This run uses the IHP SG13G2 PDK with a modified .lib file. The gates' delay, capacitance and power values were changed, so the results differ from those of the original IHP SG13G2. The other PDK files (.lef, .gds, wire RC) are unchanged.

--- src/rtl/depacketizer_n_sub_if.sv ---
// Flit-side and consumer-side signals of the multi-flit depacketizer.
// The slave modport is the depacketizer; the master modport is its environment.
interface depacketizer_n_sub_if #(
    parameter int WIDTH_FLIT       = 36,
    parameter int NUM_FLITS        = 4,
    parameter int VC_ADDRESS_WIDTH = 2,
    parameter int WIDTH_DATA       = 120
);
    localparam int NFLITS_W = $clog2(NUM_FLITS + 1);

    logic [WIDTH_FLIT-1:0]       flit_in;
    logic                        valid_in;
    logic                        ready_out;
    logic [WIDTH_DATA-1:0]       data_out;
    logic [VC_ADDRESS_WIDTH-1:0] vc_out;
    logic [NFLITS_W-1:0]         nflits_out;
    logic                        valid_out;
    logic                        ready_in;
    logic                        err_out;

    modport master (
        output flit_in, valid_in, ready_in,
        input  ready_out, data_out, vc_out, nflits_out, valid_out, err_out
    );

    modport slave (
        input  flit_in, valid_in, ready_in,
        output ready_out, data_out, vc_out, nflits_out, valid_out, err_out
    );
endinterface

--- src/rtl/depacketizer_n_sub.sv ---
// Reassembles 1..NUM_FLITS NoC flits into one word with a registered valid/ready output.
// Optional error counter enabled by defining DEPKT_ERR_CNT_EN.
module depacketizer_n_sub #(
    parameter int WIDTH_FLIT       = 36,
    parameter int NUM_FLITS        = 4,
    parameter int VC_ADDRESS_WIDTH = 2,
    parameter int ADDRESS_WIDTH    = 4,
    parameter int WIDTH_DATA       = 120
) (
    input  logic clk,
    input  logic rst,
`ifdef DEPKT_ERR_CNT_EN
    input  logic        err_cnt_clr,
    output logic [15:0] err_cnt_out,
`endif
    depacketizer_n_sub_if.slave bus
);
    localparam int WIDTH_BODY     = WIDTH_FLIT - 3 - VC_ADDRESS_WIDTH;
    localparam int WIDTH_HEAD     = WIDTH_BODY - ADDRESS_WIDTH;
    localparam int WIDTH_DATA_IDL = NUM_FLITS * WIDTH_BODY - ADDRESS_WIDTH;
    localparam int CNT_W          = $clog2(NUM_FLITS + 1);

    if (WIDTH_DATA > WIDTH_DATA_IDL) begin : g_width_check
        $error("WIDTH_DATA exceeds NUM_FLITS*WIDTH_BODY-ADDRESS_WIDTH");
    end

    typedef enum logic [1:0] {IDLE, ACCUM, HOLD} state_t;

    state_t                      state_q, state_d;
    logic [WIDTH_DATA_IDL-1:0]   acc_q, acc_d;
    logic [CNT_W-1:0]            cnt_q, cnt_d;
    logic [VC_ADDRESS_WIDTH-1:0] vc_q, vc_d;
    logic                        err_q, err_d;

    logic                        f_head, f_tail, accept;
    logic [VC_ADDRESS_WIDTH-1:0] f_vc;
    logic [WIDTH_DATA_IDL-1:0]   head_acc, body_acc;

    assign f_head = bus.flit_in[WIDTH_FLIT-2];
    assign f_tail = bus.flit_in[WIDTH_FLIT-3];
    assign f_vc   = bus.flit_in[WIDTH_FLIT-4 -: VC_ADDRESS_WIDTH];

    assign bus.ready_out = (state_q != HOLD) | bus.ready_in;
    assign accept        = bus.valid_in & bus.flit_in[WIDTH_FLIT-1] & bus.ready_out;

    always_comb begin
        head_acc = '0;
        head_acc[WIDTH_DATA_IDL-1 -: WIDTH_HEAD] = bus.flit_in[WIDTH_HEAD-1:0];
        // cnt_q flits are already stored, so the next field lands in slot cnt_q
        body_acc = acc_q;
        for (int k = 1; k < NUM_FLITS; k++) begin
            if (cnt_q == CNT_W'(k))
                body_acc[WIDTH_DATA_IDL-1-WIDTH_HEAD-(k-1)*WIDTH_BODY -: WIDTH_BODY] =
                    bus.flit_in[WIDTH_BODY-1:0];
        end
    end

    always_comb begin
        state_d = state_q;
        acc_d   = acc_q;
        cnt_d   = cnt_q;
        vc_d    = vc_q;
        err_d   = 1'b0;

        case (state_q)
            IDLE: begin
                if (accept && !f_head) err_d = 1'b1;
            end
            ACCUM: begin
                if (accept && !f_head) begin
                    acc_d = body_acc;
                    cnt_d = cnt_q + CNT_W'(1);
                    if (f_tail) begin
                        state_d = HOLD;
                    end else if (cnt_q == CNT_W'(NUM_FLITS - 1)) begin
                        err_d   = 1'b1;
                        state_d = IDLE;
                        acc_d   = '0;
                        cnt_d   = '0;
                    end
                end
            end
            HOLD: begin
                if (bus.ready_in) begin
                    state_d = IDLE;
                    if (accept && !f_head) err_d = 1'b1;
                end
            end
            default: state_d = IDLE;
        endcase

        // A head flit always starts a fresh packet; inside ACCUM it aborts the old one
        if (accept && f_head) begin
            if (state_q == ACCUM) err_d = 1'b1;
            acc_d = head_acc;
            cnt_d = CNT_W'(1);
            vc_d  = f_vc;
            if (f_tail) begin
                state_d = HOLD;
            end else if (NUM_FLITS == 1) begin
                err_d   = 1'b1;
                state_d = IDLE;
                acc_d   = '0;
                cnt_d   = '0;
            end else begin
                state_d = ACCUM;
            end
        end
    end

    always_ff @(posedge clk or posedge rst) begin
        if (rst) begin
            state_q <= IDLE;
            acc_q   <= '0;
            cnt_q   <= '0;
            vc_q    <= '0;
            err_q   <= 1'b0;
        end else begin
            state_q <= state_d;
            acc_q   <= acc_d;
            cnt_q   <= cnt_d;
            vc_q    <= vc_d;
            err_q   <= err_d;
        end
    end

    assign bus.valid_out  = (state_q == HOLD);
    assign bus.data_out   = acc_q[WIDTH_DATA_IDL-1 -: WIDTH_DATA];
    assign bus.vc_out     = vc_q;
    assign bus.nflits_out = cnt_q;
    assign bus.err_out    = err_q;

`ifdef DEPKT_ERR_CNT_EN
    logic [15:0] err_cnt_q;

    always_ff @(posedge clk or posedge rst) begin
        if (rst) begin
            err_cnt_q <= '0;
        end else if (err_cnt_clr) begin
            err_cnt_q <= '0;
        end else if (err_q && (err_cnt_q != 16'hFFFF)) begin
            err_cnt_q <= err_cnt_q + 16'd1;
        end
    end

    assign err_cnt_out = err_cnt_q;
`endif
endmodule

--- src/flat_wrapper.sv ---
// flat-port wrapper written by rule: the top's interface ports become plain ports
module depacketizer_n_sub_flat 
#(
    parameter int WIDTH_FLIT       = 36,
    parameter int NUM_FLITS        = 4,
    parameter int VC_ADDRESS_WIDTH = 2,
    parameter int ADDRESS_WIDTH    = 4,
    parameter int WIDTH_DATA       = 120
)
  (clk, rst, bus_flit_in, bus_valid_in, bus_ready_in, bus_ready_out, bus_data_out, bus_vc_out, bus_nflits_out, bus_valid_out, bus_err_out);
  depacketizer_n_sub_if #(.WIDTH_FLIT(WIDTH_FLIT), .NUM_FLITS(NUM_FLITS), .VC_ADDRESS_WIDTH(VC_ADDRESS_WIDTH), .WIDTH_DATA(WIDTH_DATA)) bus_i ();
  input  logic clk;
  input  logic rst;
  input wire logic [$bits(bus_i.flit_in)-1:0] bus_flit_in;
  input wire logic [$bits(bus_i.valid_in)-1:0] bus_valid_in;
  input wire logic [$bits(bus_i.ready_in)-1:0] bus_ready_in;
  output wire logic [$bits(bus_i.ready_out)-1:0] bus_ready_out;
  output wire logic [$bits(bus_i.data_out)-1:0] bus_data_out;
  output wire logic [$bits(bus_i.vc_out)-1:0] bus_vc_out;
  output wire logic [$bits(bus_i.nflits_out)-1:0] bus_nflits_out;
  output wire logic [$bits(bus_i.valid_out)-1:0] bus_valid_out;
  output wire logic [$bits(bus_i.err_out)-1:0] bus_err_out;
  assign bus_i.flit_in = bus_flit_in;
  assign bus_i.valid_in = bus_valid_in;
  assign bus_i.ready_in = bus_ready_in;
  assign bus_ready_out = bus_i.ready_out;
  assign bus_data_out = bus_i.data_out;
  assign bus_vc_out = bus_i.vc_out;
  assign bus_nflits_out = bus_i.nflits_out;
  assign bus_valid_out = bus_i.valid_out;
  assign bus_err_out = bus_i.err_out;
  depacketizer_n_sub #(.WIDTH_FLIT(WIDTH_FLIT), .NUM_FLITS(NUM_FLITS), .VC_ADDRESS_WIDTH(VC_ADDRESS_WIDTH), .ADDRESS_WIDTH(ADDRESS_WIDTH), .WIDTH_DATA(WIDTH_DATA)) u_core (.clk(clk), .rst(rst), .bus(bus_i));
endmodule
--- config.mk ---
export PLATFORM = ihp-sg13g2
export DESIGN_NAME = depacketizer_n_sub_flat
export DESIGN_NICKNAME = d
export VERILOG_FILES = /design/src/rtl/depacketizer_n_sub_if.sv /design/src/rtl/depacketizer_n_sub.sv /design/src/flat_wrapper.sv
export SDC_FILE = /design/constraint.sdc
export NUM_CORES = 1
export LEC_CHECK = 0
export CORE_MARGIN = 22
export CORE_UTILIZATION = 30
export CTS_BUF_LIST = sg13g2_buf_2
export DETAILED_ROUTE_END_ITERATION = 16
export DONT_BUFFER_PORTS = 1
export HOLD_SLACK_MARGIN = 0.05
export LIB_FILES = /design/modified/sg13g2_stdcell_typ_1p20V_25C.lib
export PLACE_DENSITY = 0.56
export SYNTH_ARGS = -nofsm -noshare
export SYNTH_HDL_FRONTEND = slang
export SYNTH_SLANG_ARGS = --single-unit
--- constraint.sdc ---
create_clock -name clk -period 2.65 [get_ports clk]
set_input_delay 0.3975 -clock clk [delete_from_list [all_inputs] [get_ports clk]]
set_output_delay 0.3975 -clock clk [all_outputs]
set_load 0.02 [all_outputs]
--- ihp-sg13g2_excerpts/config.mk ---
# From ihp-sg13g2/config.mk (excerpt)
# A value set with ?= is a default, which the design's own settings replace.
export DONT_USE_CELLS += \
sg13g2_lgcp_1 \
sg13g2_sighold \
sg13g2_slgcp_1 \
sg13g2_dfrbp_2
export MIN_ROUTING_LAYER    ?= Metal2
export MAX_ROUTING_LAYER    ?= Metal5
--- ihp-sg13g2_excerpts/tech.lef ---
# From ihp-sg13g2/lef/sg13g2_tech.lef (excerpt)
LAYER Metal1
  TYPE ROUTING ;
  DIRECTION HORIZONTAL ;
  PITCH 0.42 ;
  WIDTH 0.16 ;
END Metal1
LAYER Metal2
  TYPE ROUTING ;
  DIRECTION VERTICAL ;
  PITCH 0.48 ;
  WIDTH 0.20 ;
END Metal2
LAYER Metal3
  TYPE ROUTING ;
  DIRECTION HORIZONTAL ;
  PITCH 0.42 ;
  WIDTH 0.20 ;
END Metal3
LAYER Metal4
  TYPE ROUTING ;
  DIRECTION VERTICAL ;
  PITCH 0.48 ;
  WIDTH 0.20 ;
END Metal4
LAYER Metal5
  TYPE ROUTING ;
  DIRECTION HORIZONTAL ;
  PITCH 0.42 ;
  WIDTH 0.20 ;
END Metal5
# From ihp-sg13g2/lef/sg13g2_stdcell.lef (excerpt)
SITE CoreSite
  CLASS CORE ;
  SIZE 0.48 BY 3.78 ;
END CoreSite
--- ihp-sg13g2_excerpts/setRC.tcl ---
# From ihp-sg13g2/setRC.tcl (excerpt)
# kohm/um and pF/um, for estimates until the routed wires are extracted.
set_layer_rc -layer Metal2 -resistance 2.53519E-03 -capacitance 1.69121E-04
set_layer_rc -layer Metal3 -resistance 1.54329E-03 -capacitance 1.82832E-04
set_layer_rc -layer Metal4 -resistance 6.31424E-04 -capacitance 1.66454E-04
set_layer_rc -layer Metal5 -resistance 6.84051E-04 -capacitance 8.57431E-05
set_wire_rc -signal -resistance 2.07259E-03 -capacitance 1.73072E-04
set_wire_rc -clock -resistance 2.48603E-03 -capacitance 1.44812E-04
--- ihp-sg13g2_excerpts/modified/cells.lib ---
/* modified .lib: these are not the original PDK's values */
/* An excerpt, not the whole library; the values are the modified ones that the flow read. It holds,
   for a selection of cell families, the type with the most instances after synthesis of the first
   run. Some cells of the worst setup path after layout of the first run are included. Some of that
   path's arcs have their delay table, with only the index points near the path's slews and loads.
   Where several tables fit an arc's edges, the slowest sets its delay; tables that set no delay on
   this path are left out. Further tables are examples, with their first few index points only.
   Other cells, attributes and tables are omitted. */
/* /design/modified/sg13g2_stdcell_typ_1p20V_25C.lib (modified) */
library (sg13g2_stdcell_typ_1p20V_25C) {
  delay_model : table_lookup;
  capacitive_load_unit (1,pf);
  leakage_power_unit : "1pW";
  time_unit : "1ns";
  voltage_unit : "1V";
  nom_voltage : 1.2;
  power_lut_template (POWER_7x7ds1) {
    variable_1 : input_transition_time;
    variable_2 : total_output_net_capacitance;
  }
  lu_table_template (TIMING_DELAY_7x7ds1) {
    variable_1 : input_net_transition;
    variable_2 : total_output_net_capacitance;
  }
  power_lut_template (passive_POWER_7x1ds1) {
    variable_1 : input_transition_time;
  }
  cell (sg13g2_a21o_1) {
    area : 12.7008;
    cell_leakage_power : 102.892;
    pin (X) {
      direction : "output";
      function : "((A1*A2)+B1)";
      internal_power () {
        related_pin : "B1";
        rise_power (POWER_7x7ds1) {
          index_1 ("0.0186, 0.0966");
          index_2 ("0.001, 0.0234, 0.039");
          values ( \
            "0.00681673, 0.00727061, 0.00727218", \
            "0.00642841, 0.00681361, 0.00695987" \
          );
        }
      }
    }
    pin (A1) {
      direction : "input";
      capacitance : 0.002473;
      rise_capacitance : 0.00246608;
      fall_capacitance : 0.00247992;
    }
    pin (A2) {
      direction : "input";
      capacitance : 0.00255468;
      rise_capacitance : 0.00259476;
      fall_capacitance : 0.00251458;
    }
    pin (B1) {
      direction : "input";
      capacitance : 0.00239478;
      rise_capacitance : 0.00245332;
      fall_capacitance : 0.00233625;
    }
  }
  cell (sg13g2_a221oi_1) {
    area : 14.5152;
    pin (Y) {
      direction : "output";
      function : "!((A1*A2)+(B1*B2)+C1)";
      timing () {
        related_pin : "A2";
        timing_sense : negative_unate;
        timing_type : combinational;
        when : "(A1 * B1 * !B2 * !C1)";
        cell_rise (TIMING_DELAY_7x7ds1) {
          index_1 ("0.0186, 0.0966, 0.174");
          index_2 ("0.0234, 0.039");
          values ( \
            "0.27372, 0.391738", \
            "0.300831, 0.419026", \
            "0.320971, 0.439355" \
          );
        }
      }
    }
    pin (A1) {
      direction : "input";
      capacitance : 0.00269956;
      rise_capacitance : 0.00267654;
      fall_capacitance : 0.00272258;
    }
    pin (A2) {
      direction : "input";
      capacitance : 0.00273225;
      rise_capacitance : 0.00277619;
      fall_capacitance : 0.00268831;
    }
    pin (B1) {
      direction : "input";
      capacitance : 0.00266132;
      rise_capacitance : 0.00265375;
      fall_capacitance : 0.00266889;
    }
    pin (B2) {
      direction : "input";
      capacitance : 0.00274874;
      rise_capacitance : 0.00280758;
      fall_capacitance : 0.00268991;
    }
    pin (C1) {
      direction : "input";
      capacitance : 0.00259887;
      rise_capacitance : 0.00266937;
      fall_capacitance : 0.00252837;
    }
  }
  cell (sg13g2_and2_1) {
    area : 9.072;
    cell_leakage_power : 85.3182;
    pin (X) {
      direction : "output";
      function : "(A*B)";
      timing () {
        related_pin : "A";
        timing_sense : positive_unate;
        timing_type : combinational;
        cell_rise (TIMING_DELAY_7x7ds1) {
          index_1 ("0.0186, 0.0966, 0.174");
          index_2 ("0.001, 0.0234, 0.039");
          values ( \
            "0.0510491, 0.104013, 0.137664", \
            "0.0758351, 0.129549, 0.163141", \
            "0.0921005, 0.14645, 0.180217" \
          );
        }
      }
      internal_power () {
        related_pin : "B";
        rise_power (POWER_7x7ds1) {
          index_1 ("0.0186, 0.0966, 0.174");
          index_2 ("0.001, 0.0234");
          values ( \
            "0.0107275, 0.01128", \
            "0.010389, 0.0108836", \
            "0.0103274, 0.0107397" \
          );
        }
      }
    }
    pin (A) {
      direction : "input";
      capacitance : 0.00200862;
      rise_capacitance : 0.00201005;
      fall_capacitance : 0.00200718;
    }
    pin (B) {
      direction : "input";
      capacitance : 0.00200353;
      rise_capacitance : 0.00204571;
      fall_capacitance : 0.00196136;
    }
  }
  cell (sg13g2_buf_1) {
    area : 7.2576;
    pin (X) {
      direction : "output";
      function : "A";
      timing () {
        related_pin : "A";
        timing_sense : positive_unate;
        timing_type : combinational;
        cell_fall (TIMING_DELAY_7x7ds1) {
          index_1 ("0.0186, 0.0966, 0.174, 0.3294, 0.6408");
          index_2 ("0.001, 0.0234, 0.039, 0.0648");
          values ( \
            "0.0274031, 0.0561033, 0.0742425, 0.104087", \
            "0.0444503, 0.0739107, 0.0920842, 0.121953", \
            "0.0548189, 0.0850013, 0.103231, 0.13318", \
            "0.069017, 0.101186, 0.119367, 0.149349", \
            "0.0877084, 0.123381, 0.14158, 0.171491" \
          );
        }
      }
    }
    pin (A) {
      direction : "input";
      capacitance : 0.00248973;
      rise_capacitance : 0.002522;
      fall_capacitance : 0.00245746;
    }
  }
  cell (sg13g2_buf_2) {
    area : 9.072;
    cell_leakage_power : 210.592;
    pin (X) {
      direction : "output";
      function : "A";
    }
    pin (A) {
      direction : "input";
      capacitance : 0.00288119;
      rise_capacitance : 0.0029293;
      fall_capacitance : 0.00283307;
    }
  }
  cell (sg13g2_dfrbpq_1) {
    area : 48.9888;
    cell_leakage_power : 454.359;
    pin (Q) {
      direction : "output";
      function : "IQ";
      timing () {
        related_pin : "CLK";
        timing_sense : non_unate;
        timing_type : rising_edge;
        cell_fall (TIMING_DELAY_7x7ds1) {
          index_1 ("0.0186, 0.0966");
          index_2 ("0.001, 0.0234, 0.039");
          values ( \
            "0.132685, 0.179841, 0.209609", \
            "0.165029, 0.212294, 0.242179" \
          );
        }
      }
    }
    pin (CLK) {
      direction : "input";
      capacitance : 0.0026035;
      rise_capacitance : 0.00279119;
      fall_capacitance : 0.00238453;
      internal_power () {
        rise_power (passive_POWER_7x1ds1) {
          index_1 ("0.0186, 0.0966, 0.174");
          values ( \
            "0.00994212, 0.00959445, 0.00961821" \
          );
        }
      }
    }
    pin (D) {
      direction : "input";
      capacitance : 0.00133444;
      rise_capacitance : 0.00132496;
      fall_capacitance : 0.00134394;
    }
    pin (RESET_B) {
      direction : "input";
      capacitance : 0.00478146;
      rise_capacitance : 0.00479079;
      fall_capacitance : 0.00477368;
    }
    ff (IQ,IQN) {
      clear : "RESET_B'";
      clocked_on : "CLK";
      next_state : "D";
    }
  }
  cell (sg13g2_inv_1) {
    area : 5.4432;
    cell_leakage_power : 59.853;
    pin (Y) {
      direction : "output";
      function : "!(A)";
      timing () {
        related_pin : "A";
        timing_sense : negative_unate;
        timing_type : combinational;
        cell_rise (TIMING_DELAY_7x7ds1) {
          index_1 ("0.0186, 0.0966");
          index_2 ("0.001, 0.0234");
          values ( \
            "0.0180969, 0.0747093", \
            "0.0350534, 0.112094" \
          );
        }
      }
    }
    pin (A) {
      direction : "input";
      capacitance : 0.00326889;
      rise_capacitance : 0.00332789;
      fall_capacitance : 0.00320991;
    }
  }
  cell (sg13g2_mux2_1) {
    area : 18.144;
    cell_leakage_power : 241.412;
    pin (X) {
      direction : "output";
      function : "(!S*A0)+(S*A1)";
      timing () {
        related_pin : "A0";
        timing_sense : positive_unate;
        timing_type : combinational;
        cell_rise (TIMING_DELAY_7x7ds1) {
          index_1 ("0.0186, 0.0966");
          index_2 ("0.001, 0.0234");
          values ( \
            "0.0412141, 0.0780547", \
            "0.0597405, 0.0967547" \
          );
        }
      }
    }
    pin (A0) {
      direction : "input";
      capacitance : 0.00261372;
      rise_capacitance : 0.00265363;
      fall_capacitance : 0.0025738;
    }
    pin (A1) {
      direction : "input";
      capacitance : 0.00271153;
      rise_capacitance : 0.00275129;
      fall_capacitance : 0.00267178;
    }
    pin (S) {
      direction : "input";
      capacitance : 0.00474729;
      rise_capacitance : 0.00479079;
      fall_capacitance : 0.00470379;
    }
  }
  cell (sg13g2_nand2b_1) {
    area : 9.072;
    cell_leakage_power : 68.1675;
    pin (Y) {
      direction : "output";
      function : "!(!A_N*B)";
    }
    pin (A_N) {
      direction : "input";
      capacitance : 0.00215249;
      rise_capacitance : 0.00218122;
      fall_capacitance : 0.00212377;
    }
    pin (B) {
      direction : "input";
      capacitance : 0.00290436;
      rise_capacitance : 0.00301796;
      fall_capacitance : 0.00279076;
    }
  }
  cell (sg13g2_nand2b_2) {
    area : 14.5152;
    pin (Y) {
      direction : "output";
      function : "!(!A_N*B)";
      timing () {
        related_pin : "A_N";
        timing_sense : positive_unate;
        timing_type : combinational;
        cell_fall (TIMING_DELAY_7x7ds1) {
          index_1 ("0.0186, 0.0966");
          index_2 ("0.001, 0.0468");
          values ( \
            "0.0581074, 0.129881", \
            "0.084447, 0.156375" \
          );
        }
      }
    }
    pin (A_N) {
      direction : "input";
      capacitance : 0.00211169;
      rise_capacitance : 0.00214281;
      fall_capacitance : 0.00208059;
    }
    pin (B) {
      direction : "input";
      capacitance : 0.00539103;
      rise_capacitance : 0.00548004;
      fall_capacitance : 0.00530202;
    }
  }
  cell (sg13g2_nor2_1) {
    area : 7.2576;
    cell_leakage_power : 59.7049;
    pin (Y) {
      direction : "output";
      function : "!(A+B)";
      timing () {
        related_pin : "A";
        timing_sense : negative_unate;
        timing_type : combinational;
        cell_rise (TIMING_DELAY_7x7ds1) {
          index_1 ("0.0186, 0.0966");
          index_2 ("0.001, 0.0234, 0.039");
          values ( \
            "0.0364947, 0.150438, 0.228546", \
            "0.0570812, 0.177515, 0.255885" \
          );
        }
      }
    }
    pin (A) {
      direction : "input";
      capacitance : 0.00258458;
      rise_capacitance : 0.00256035;
      fall_capacitance : 0.0026088;
    }
    pin (B) {
      direction : "input";
      capacitance : 0.0024812;
      rise_capacitance : 0.00254385;
      fall_capacitance : 0.00241854;
    }
  }
  cell (sg13g2_o21ai_1) {
    area : 9.072;
    cell_leakage_power : 101.312;
    pin (Y) {
      direction : "output";
      function : "!((A1+A2)*B1)";
      timing () {
        related_pin : "B1";
        timing_sense : negative_unate;
        timing_type : combinational;
        when : "(!A1 * A2)";
        cell_fall (TIMING_DELAY_7x7ds1) {
          index_1 ("0.174, 0.3294, 0.6408");
          index_2 ("0.039, 0.0648");
          values ( \
            "0.152939, 0.214565", \
            "0.189397, 0.256857", \
            "0.244806, 0.326046" \
          );
        }
      }
    }
    pin (A1) {
      direction : "input";
      capacitance : 0.0034727;
      rise_capacitance : 0.00356811;
      fall_capacitance : 0.00337729;
    }
    pin (A2) {
      direction : "input";
      capacitance : 0.00344082;
      rise_capacitance : 0.00363337;
      fall_capacitance : 0.00324827;
    }
    pin (B1) {
      direction : "input";
      capacitance : 0.00330592;
      rise_capacitance : 0.00339861;
      fall_capacitance : 0.00321323;
    }
  }
  cell (sg13g2_or2_1) {
    area : 9.072;
    cell_leakage_power : 94.2139;
    pin (X) {
      direction : "output";
      function : "(A+B)";
      timing () {
        related_pin : "A";
        timing_sense : positive_unate;
        timing_type : combinational;
        cell_rise (TIMING_DELAY_7x7ds1) {
          index_1 ("0.0186, 0.0966");
          index_2 ("0.001, 0.0234, 0.039");
          values ( \
            "0.0326927, 0.0709578, 0.0961489", \
            "0.0542476, 0.0928162, 0.118038" \
          );
        }
      }
    }
    pin (A) {
      direction : "input";
      capacitance : 0.001975;
      rise_capacitance : 0.00196744;
      fall_capacitance : 0.00198255;
    }
    pin (B) {
      direction : "input";
      capacitance : 0.0018377;
      rise_capacitance : 0.00187917;
      fall_capacitance : 0.00179622;
    }
  }
}
Results with the modified .lib:
=== Use of the excerpt's cells after synthesis of the first run ===
{| class="wikitable"
|+ Cells by type
! cell !! count !! area (µm²)
|-
| dfrbpq_1 || 128 || 6270.6
|-
| a21o_1 || 121 || 1536.8
|-
| and2_1 || 120 || 1088.6
|-
| buf_2 || 12 || 108.9
|-
| o21ai_1 || 8 || 72.6
|-
| nand2b_1 || 5 || 45.4
|-
| nor2_1 || 5 || 36.3
|-
| inv_1 || 4 || 21.8
|-
| mux2_1 || 3 || 54.4
|-
| buf_1 || 3 || 21.8
|-
| a221oi_1 || 2 || 29.0
|-
| nand2b_2 || 1 || 14.5
|-
| or2_1 || 1 || 9.1
|-
| other types (11) || 33 || 408.2
|-
| all cells || 446 || 9717.9
|}

=== Slew, load and delay along the final worst setup path of the first run ===
Loads are pin plus wire capacitance. Wire resistance can move a delay away from a plain table lookup.

* Path type: register to register
* Launch clock arrival: 0.2004 ns

{| class="wikitable"
|+ Arcs
! cell !! pins !! edges !! input wire delay (ns) !! slew at the input (ns) !! output load (pF) !! cell delay (ns) !! output arrival (ns)
|-
| dfrbpq_1 || CLK to Q || rise to fall || 0.0000 || 0.0218 || 0.0096 || 0.1520 || 0.3524
|-
| nand2b_2 || A_N to Y || fall to fall || 0.0001 || 0.0327 || 0.0302 || 0.1081 || 0.4606
|-
| a221oi_1 || A2 to Y || fall to rise || 0.0004 || 0.0737 || 0.0352 || 0.3817 || 0.8428
|-
| o21ai_1 || B1 to Y || rise to fall || 0.0005 || 0.4191 || 0.0424 || 0.2144 || 1.0578
|-
| buf_1 || A to X || fall to fall || 0.0002 || 0.1770 || 0.0340 || 0.0973 || 1.1552
|-
| buf_1 || A to X || fall to fall || 0.0008 || 0.0582 || 0.0380 || 0.0817 || 1.2377
|-
| a21o_1 || A2 to X || fall to fall || 0.0008 || 0.0640 || 0.0040 || 0.1095 || 1.3480
|}

* Arrival: 1.3480 ns
* Required time: 2.7536 ns
* Path slack: 1.4056 ns

Results with the modified .lib:
==> results of run 1 <==
[cell type report]
| cell class | count | area (um2) | share of cell area |
|---|---|---|---|
| Timing Repair Buffer | 54 | 392 | 0.0382 |
| Inverter | 4 | 21.8 | 0.00212 |
| Multi-Input combinational cell | 288 | 3140 | 0.305 |
| Clock buffer | 49 | 445 | 0.0433 |
| Sequential cell | 128 | 6270 | 0.611 |
[power breakdown]
group | switching [mW] | internal [mW]
Clock | 0.474 | 0.367
Sequential | 0.346 | 2.73
Combinational | 0.140 | 0.174
[layer usage]
| layer | share of wire | global-route usage | up-vias |
|---|---|---|---|
| Metal1 | - | - | 1759 |
| Metal5 | 0 | 0 | - |
| Metal4 | 0.0064 | 0 | 0 |
| Metal2 | 0.52 | 0.150 | 1809 |
| Metal3 | 0.48 | 0.105 | 35 |
[flip-flops by register name, summed over array words and instances (netlist names)]
name / count
u_core.bus.vc_out: 2
u_core.bus.data_out: 120
u_core.state_q: 2
u_core.bus.nflits_out: 3
u_core.bus.err_out: 1
[worst max-delay path: stages, from the launching register on]
cell and delay (ps):
dfrbpq_1 150, nand2b_2 110, a221oi_1 380, o21ai_1 210, buf_1 100, buf_1 80
a21o_1 110
[kinds of logic (layout without fill, tap and decap cells)]
| logic type | after synthesis | after routing | share of synthesized area |
|---|---|---|---|
| simple gates | 150 | 150 | 0.144 |
| flops | 128 | 128 | 0.645 |
| buf+inv | 30 | 107 | 0.0321 |
| mux | 3 | 3 | 0.00560 |
| compound gates | 135 | 135 | 0.173 |
[per-stage QoR]
step	utilization	power [mW]
global route	0.322	4.41
detailed placement	0.308	3.42
floorplan	-	3.26
CTS	0.322	4.26
global placement	0.308	3.41
finish	0.322	4.24
[synth_stat cells (2+ instances only)]
| cell type | n | area (um2) |
|---|---|---|
| inv_1 | 4 | 21.8 |
| nand2_1 | 4 | 29.0 |
| nand3_1 | 5 | 45.4 |
| o21ai_1 | 8 | 72.6 |
| nor4_2 | 3 | 65.3 |
| mux2_1 | 3 | 54.4 |
| a21oi_1 | 3 | 27.2 |
| a221oi_1 | 2 | 29.0 |
| dfrbpq_1 | 128 | 6270 |
| and2_1 | 120 | 1090 |
| buf_2 | 12 | 109 |
| nor2_1 | 5 | 36.3 |
| buf_4 | 11 | 160 |
| nand2b_1 | 5 | 45.4 |
| buf_1 | 3 | 21.8 |
| a21o_1 | 121 | 1540 |
| nand3b_1 | 2 | 25.4 |
[worst min-delay path by stage]
stage | start | endpoint | cells past startpoint
after floorplan | u_core.bus.vc_out[0] | u_core.bus.vc_out[0] | 1
after global placement | u_core.bus.vc_out[1] | u_core.bus.vc_out[1] | 1
after detailed placement | u_core.bus.vc_out[0] | u_core.bus.vc_out[0] | 1
after CTS | bus_flit_in[33] | u_core.state_q[0] | 1
after global routing | bus_flit_in[33] | u_core.state_q[0] | 1
final | bus_flit_in[33] | u_core.state_q[0] | 1
==> flow_summary_export.csv, run 1 <==
group,metric,value,unit
floorplanning,die_area,0.0502,mm2
setup_path,worstSetupEndpoint,"u_core.bus.data_out[19]",
sta,skew,7.40,ps
floorplanning,pin_count,168,
cts,cts_tree,"built",
floorplanning,rows,47,
layout,final_common_cell,"dfrbpq_1",
floorplanning,initial_core_util,0.305,
run,drv_cap,0,
synthesis,ys_seq_area_frac,0.645,
setup_path,crit_fanout,8,
status,violations,"max-fanout violations",
synthesis,synth_fp_nets,486,
setup_path,worstReg2RegStart,"u_core.state_q[1]",
cts,root_buffer,"buf_2",
route,dr_wl_metal4,150,um
grt,track_usage,0.0626,
route,final_antenna_net_count,0,
route,drc,0,
placed_design,port_buffers,0,
sta,setup_slack,1410,ps
layout,nFillCells,2047,
grt,grt_max_degree,17,
setup_path,worst_ep_arrival_time,1350,ps
layout,layout-drive-gt1-share,0.105,
sta,whs,249,ps
route,vias,3603,
sta,period_minus_slack,1240,ps
setup_path,cp-end-kind,"flop",
min_path,min_path_type,"in2reg",
cts,cts_repair_resize_count,0,
sta,setup-tns-final,0,ps
route,routedWlPerCell,44.8,um
sta,worstMarginPinSlew,419,ps
layout,nets,565,
sta,fmax,0.804,GHz
sta,finalHoldViolCount,0,
setup_path,cp_data_required_time,2750,ps
route,drt_iter0_drc,134,
pwr,power_density,413,mW/mm2
sta,setup_viol,0,
setup_path,critPathKind,"reg2reg",
layout,area_growth,5.62,%
cts,cts_setup_buffers,0,
sta,rsz0062_at_grt,"no",
sta,drv_fanout,1,
setup_path,r2r_slack,1410,ps
sta,maxSlewViolCount,0,
synthesis,netlist_area,0.00972,mm2
pwr,irDropWorstVdd,2930,uV
placed_design,routabilityCongestion,0.583,
route,via_per_inst,6.89,
synthesis,syn_avg_cell_area,21.8,um2
cts,cts_buffer_depth,3,
floorplanning,coreArea,0.0319,mm2
placed_design,dp.cells,474,
placed_design,dp_slack,1220,ps
synthesis,yosysWarningCount,1,
grt,antenna_found_initial,0,
floorplanning,taps,0,
route,dr.pass1.iters,4,
grt,overflow,0,
placed_design,dp_hpwl,18500,um
setup_path,startpoint_type,"flop",
cts,cts_made_buffers,49,
grt,grt_pass1_wl,34000,um
status,status,"finished with violations",
synthesis,netlist_instances,446,
cts,cts.clk_slew.worst_paths,20,ps
setup_path,reg2reg_depth,6,
grt,grt_pass1_vias,3904,
placed_design,dpl_cell_area,0.00982,mm2
sta,fin_crit_sh,0.470,
setup_path,startpoint,"u_core.state_q[1]",
layout,final_cells,523,
layout,n_antenna_cell,0,
synthesis,yosysUniqueCellTypes,24,
route,wl,23500,um
layout,final_cell_mix,"128 x dfrbpq_1, 121 x a21o_1, 120 x and2_1",
cts,clock_latency,210,ps
synthesis,synthFlopType,"dfrbpq_1",
route,route.layer.metal2.wl,12200,um
floorplanning,dieHeight,224,um
route,metal3_wirelength,11100,um
pwr,p_leak,777,nW
setup_path,r2r_end,"u_core.bus.data_out[19]",
synthesis,synth-seq-cells,128,
sta,slew_headroom,0.833,
cts,cts.htree.levels,5,
cts,cts_hold_buf,0,
cts,clock_sinks,128,
floorplanning,die_w,224,um
layout,design_area,0.0103,mm2
Power figures use the tool's default switching activity.
==> run 2: changes to the inputs <==
- clock period: 2.65 -> 1.2 ns (I/O delays scaled with it)
Results with the modified .lib:
==> run 2 against run 1 <==
The run still ends with max-fanout violations unresolved. Maximum frequency up 23%. Final area up 2.7%. Core utilization up 0.86 points. Largest power group unchanged.
==> flow_summary_export.csv, run 2 (synthesized netlist as in run 1, its figures left out) <==
group,metric,value,unit
placed_design,dp_hpwl,18700,um
route,drt_iter0_drc,159,
grt,grt_pass1_wl,35000,um
pwr,p_int,7.26,mW
sta,fin_crit_sh,0.843,
sta,drv_fanout,1,
layout,final_common_cell,"dfrbpq_1",
setup_path,worst_path_max_delay_cell,"o21ai_1",
grt,grt_max_degree,17,
sta,finalHoldViolCount,0,
grt,track_usage,0.0643,
pwr,combPwrFrac,0.074,
placed_design,port_buffers,0,
setup_path,crit_buf_inv,2,
setup_path,startpoint_type,"flop",
floorplanning,taps,0,
route,vias,3716,
setup_path,crit_path_max_incr_delay,250,ps
grt,antenna_found_initial,0,
setup_path,critPathKind,"reg2reg",
floorplanning,die_area,0.0502,mm2
pwr,p_leak,771,nW
grt,grt_pass1_vias,3989,
cts,clock_latency,210,ps
min_path,min_path_type,"in2reg",
floorplanning,coreArea,0.0319,mm2
pwr,p_sw,2.14,mW
sta,maxSlewViolCount,0,
setup_path,cp_data_required_time,1300,ps
placed_design,dp_slack,110,ps
cts,cts.clk_slew.worst_paths,30,ps
route,via_per_inst,6.82,
layout,utilization,0.330,
pwr,power_density,892,mW/mm2
sta,fmax,0.988,GHz
run,drv_cap,0,
cts,cts.htree.levels,5,
route,dr.pass1.iters,4,
min_path,min_from,"bus_flit_in[33]",
pwr,p_sw_frac,0.228,
sta,setup_slack,188,ps
layout,n_antenna_cell,0,
cts,cts_repair_resize_count,0,
setup_path,crit_fanout,8,
status,status,"finished with violations",
cts,cts_hold_buf,5,
route,wl,24000,um
layout,multi_input_area,0.00314,mm2
setup_path,cp-end-kind,"flop",
route,routed.top_layer,"Metal5",
setup_path,crit_family,"compound AO/OA/AOI/OAI gates",
placed_design,routabilityCongestion,0.587,
floorplanning,pin_count,168,
grt,overflow,0,
route,metal3_wirelength,11700,um
cts,cts_buffer_depth,3,
setup_path,crit_chain,"nor2b_2, a21oi_2, buf_1, o21ai_1, buf_4, a21o_1",
sta,slew_headroom,0.880,
route,drc,0,
layout,layout-drive-gt1-share,0.114,
layout,design_area,0.0105,mm2
cts,root_buffer,"buf_2",
cts,cts_made_buffers,49,
layout,area_growth,8.44,%
sta,rsz0062_at_grt,"no",
route,dr_wl_metal4,195,um
sta,skew,7.79,ps
cts,cts_setup_buffers,0,
pwr,p_total,9.40,mW
setup_path,worst_ep_arrival_time,1120,ps
route,routedWlPerCell,44.0,um
setup_path,startpoint,"u_core.state_q[1]",
layout,seq_area,0.00627,mm2
status,violations,"max-fanout violations",
layout,largest_reg_flops,120,
floorplanning,dieHeight,224,um
placed_design,dpl_cell_area,0.00995,mm2
route,final_antenna_net_count,0,
pwr,irDropWorstVdd,6700,uV
sta,period_minus_slack,1010,ps
floorplanning,rows,47,
sta,setup-tns-final,0,ps
cts,cts_tree,"built",
layout,nFillCells,2057,
cts,clock_sinks,128,
setup_path,worstReg2RegStart,"u_core.state_q[1]",
sta,worstMarginPinSlew,301,ps
sta,setup_viol,0,
floorplanning,die_w,224,um
pwr,p_seq_frac,0.725,
floorplanning,initial_core_util,0.305,
pwr,pwr-share-clk,0.201,
layout,final_cell_mix,"128 x dfrbpq_1, 121 x a21o_1, 120 x and2_1",
layout,nets,587,
route,route.layer.metal2.wl,12000,um
run 2: cell count changes in the layout (fill, tap and decap cells not counted):
cell           previous run  this run
inv_4                     0         1
inv_1                     4         3
buf_1                    54        61
dlygate4sd3_1             0         9
buf_4                     0         3
buf_2                    49        52
run 2: per-stage QoR:
stage	hold slack [ps]	cells
finish	90.4	545
global route	50.4	545
CTS	52.7	541
detailed placement	247	487
global placement	242	487
floorplan	235	446
run 2: final timing paths:
check / to / slack (ps) / cells past startpoint
max reg2reg: u_core.bus.data_out[102] / 190 / 6
min: u_core.bus.nflits_out[2] / 90 / 2
min in group asynchronous: u_core.bus.data_out[49] / 160 / 2
max in group asynchronous: u_core.bus.data_out[99] / 750 / 4
min reg2reg: u_core.bus.vc_out[0] / 290 / 1
max: u_core.bus.data_out[102] / 190 / 6
run 2: area by class of cell:
cell class / count / share of cell area
Timing Repair Buffer: 76 / 0.0627
Multi-Input combinational cell: 288 / 0.298
Sequential cell: 128 / 0.595
Clock buffer: 49 / 0.0422
Inverter: 4 / 0.00258
run 2: layer usage:
metal | up-vias | GRT usage
Metal1 | 1809 | -
Metal2 | 1859 | 0.150
Metal3 | 45 | 0.111
Metal4 | 3 | 0
Metal5 | - | 0
run 2: power by group through the flow:
stage | combinational, mW | sequential, mW | clock, mW
2_1_floorplan | 0.534 | 6.65 | 0
3_3_place_gp | 0.641 | 6.88 | 0
3_5_place_dp | 0.681 | 6.88 | 0
4_1_cts | 0.691 | 6.85 | 1.91
5_1_grt | 0.770 | 6.89 | 2.11
6_report | 0.696 | 6.82 | 1.89
==> run 3: changes to the inputs <==
- PLACE_DENSITY: 0.56 -> 0.58
- clock period: 1.2 -> 0.9 ns (I/O delays scaled with it)
Results with the modified .lib:
==> run 3 against run 2 <==
The run still ends with max-fanout violations unresolved. Die area is the same. Non-clock buffer count grew 62. Via count grew 7.0%. Final cell count grew 11%. Core utilization grew 3.0 points. Final area grew 9.2%. First-iteration DRC count grew 0.63%. Clock skew is essentially flat. Critical path type unchanged. Highest routed layer is now Metal4.
==> flow_summary_export.csv, run 3 (synthesized netlist as in run 1, its figures left out) <==
group,metric,value,unit
status,status,"finished with violations",
status,violations,"max-fanout violations",
sta,fin_crit_sh,0.947,
route,metal3_wirelength,11600,um
cts,root_buffer,"buf_2",
route,dr.pass1.iters,4,
grt,antenna_found_initial,0,
pwr,p_leak,768,nW
min_path,min_path_type,"in2reg",
sta,period_minus_slack,853,ps
setup_path,cp-end-kind,"flop",
sta,whs,161,ps
setup_path,worst_path_max_delay_cell,"dfrbpq_1",
grt,grt_max_degree,17,
setup_path,crit_path_max_incr_delay,170,ps
min_path,min_from,"bus_flit_in[35]",
layout,multi_input_area,0.00314,mm2
setup_path,cp_data_required_time,1000,ps
cts,clock_latency,210,ps
layout,seq_area,0.00627,mm2
grt,grt_pass1_wl,36500,um
sta,finalHoldViolCount,0,
cts,cts_made_buffers,49,
pwr,power_density,1110,mW/mm2
grt,track_usage,0.0667,
layout,final_cell_mix,"126 x dfrbpq_1, 121 x a21o_1, 120 x and2_1",
min_path,worst_hold_path.endpoint,"u_core.bus.nflits_out[1]",
route,final_antenna_net_count,0,
grt,overflow,0,
setup_path,r2r_slack,50,ps
floorplanning,dieHeight,224,um
sta,maxSlewViolCount,0,
sta,fmax,1.17,GHz
cts,cts_buffer_depth,3,
route,drc,0,
sta,setup_viol,0,
cts,clock_sinks,128,
route,drt_iter0_drc,160,
route,vias,3976,
pwr,p_total,12.8,mW
placed_design,port_buffers,0,
layout,final_common_cell,"dfrbpq_1",
grt,grt_pass1_vias,4243,
setup_path,crit_family,"compound AO/OA/AOI/OAI gates",
placed_design,dp_hpwl,18400,um
placed_design,routabilityCongestion,0.581,
floorplanning,rows,47,
layout,nFillCells,1974,
layout,n_antenna_cell,0,
route,wl,25200,um
setup_path,worst_ep_arrival_time,950,ps
sta,drv_fanout,1,
cts,cts_tree,"built",
layout,nets,649,
setup_path,r2r_end,"u_core.bus.data_out[43]",
setup_path,crit_buf_inv,3,
floorplanning,taps,0,
setup_path,startpoint_type,"flop",
floorplanning,pin_count,168,
setup_path,worstReg2RegStart,"u_core.state_q[1]",
route,route.layer.metal2.wl,13200,um
floorplanning,coreArea,0.0319,mm2
layout,largest_reg_flops,120,
setup_path,crit_chain,"nand2b_2, a221oi_1, buf_2, o21ai_1, buf_8, buf_1, a21o_1",
layout,utilization,0.361,
setup_path,reg2reg_depth,7,
route,routedWlPerCell,41.5,um
floorplanning,die_w,224,um
cts,cts.clk_slew.worst_paths,20,ps
sta,slew_headroom,0.941,
setup_path,critPathKind,"reg2reg",
route,dr_wl_metal4,407,um
run,drv_cap,0,
floorplanning,die_area,0.0502,mm2
setup_path,crit_fanout,8,
floorplanning,initial_core_util,0.305,
sta,skew,7.75,ps
layout,layout-drive-gt1-share,0.130,
route,via_per_inst,6.55,
min_path,whs_path_depth,4,
pwr,irDropWorstVdd,10300,uV
sta,worstMarginPinSlew,149,ps
cts,cts.htree.levels,5,
layout,area_growth,18.4,%
-- run 3: cell types whose count changed in the layout (fill, tap and decap cells not counted), sizes merged --
| cell | previous run | this run |
|---|---|---|
| buf | 116 | 129 |
| dlygate4sd3 | 9 | 58 |
-- run 3: what timing repair did --
action                                  4_1_cts  5_1_grt
pin swaps                                     1        3
setup buffers                                 2        2
endpoints found under the setup margin        1       55
hold endpoints to repair                    109       12
resized for setup                             0        7
hold buffers                                 46       12
-- run 3: through the flow --
stage	setup TNS [ps]	area, um2	setup slack (ps)	cells
after global routing	-32.2	11500	-8.71	607
final	0	11500	47.4	607
after detailed placement	0	10100	19.1	496
after global placement	0	10100	45.6	496
after CTS	0	11300	13.7	593
after floorplan	0	9720	130	446
-- run 3: routing by layer --
layer / GRT usage / part of all wire / up-vias
Metal4: 0.000523 / 0.016 / 0
Metal2: 0.162 / 0.52 / 1975
Metal5: 0 / 0 / -
Metal3: 0.110 / 0.46 / 70
Metal1: - / - / 1931
-- run 3: cell type report --
class                      count  area share
multi-input combinational    288       0.273
sequential                   128       0.545
clock buffer                  49      0.0386
inverter                       4     0.00237
timing repair buffer         138       0.141
-- run 3: where the power goes --
part           total (mW)  internal, mW  switching (mW)
Clock                2.53          1.08            1.45
Combinational        1.21         0.714           0.496
Sequential           9.09          8.06            1.03
-- run 3: worst min-delay path: stages --
cell,delay (ps)
nand3b_1,20
buf_1,70
nor3_1,50
mux2_1,60
-- run 3: worst max-delay path by stage --
| stage | cells after the start | endpoint | slack [ps] | startpoint |
|---|---|---|---|---|
| finish | 7 | u_core.bus.data_out[43] | 50 | u_core.state_q[1] |
| detailed placement | 7 | u_core.bus.data_out[76] | 20 | u_core.bus.nflits_out[1] |
| global placement | 7 | u_core.bus.data_out[76] | 50 | bus_flit_in[34] |
| CTS | 8 | u_core.bus.data_out[76] | 10 | u_core.bus.nflits_out[1] |
| global route | 7 | u_core.bus.data_out[41] | -9 | u_core.state_q[1] |
| floorplan | 5 | u_core.bus.data_out[62] | 130 | u_core.state_q[1] |
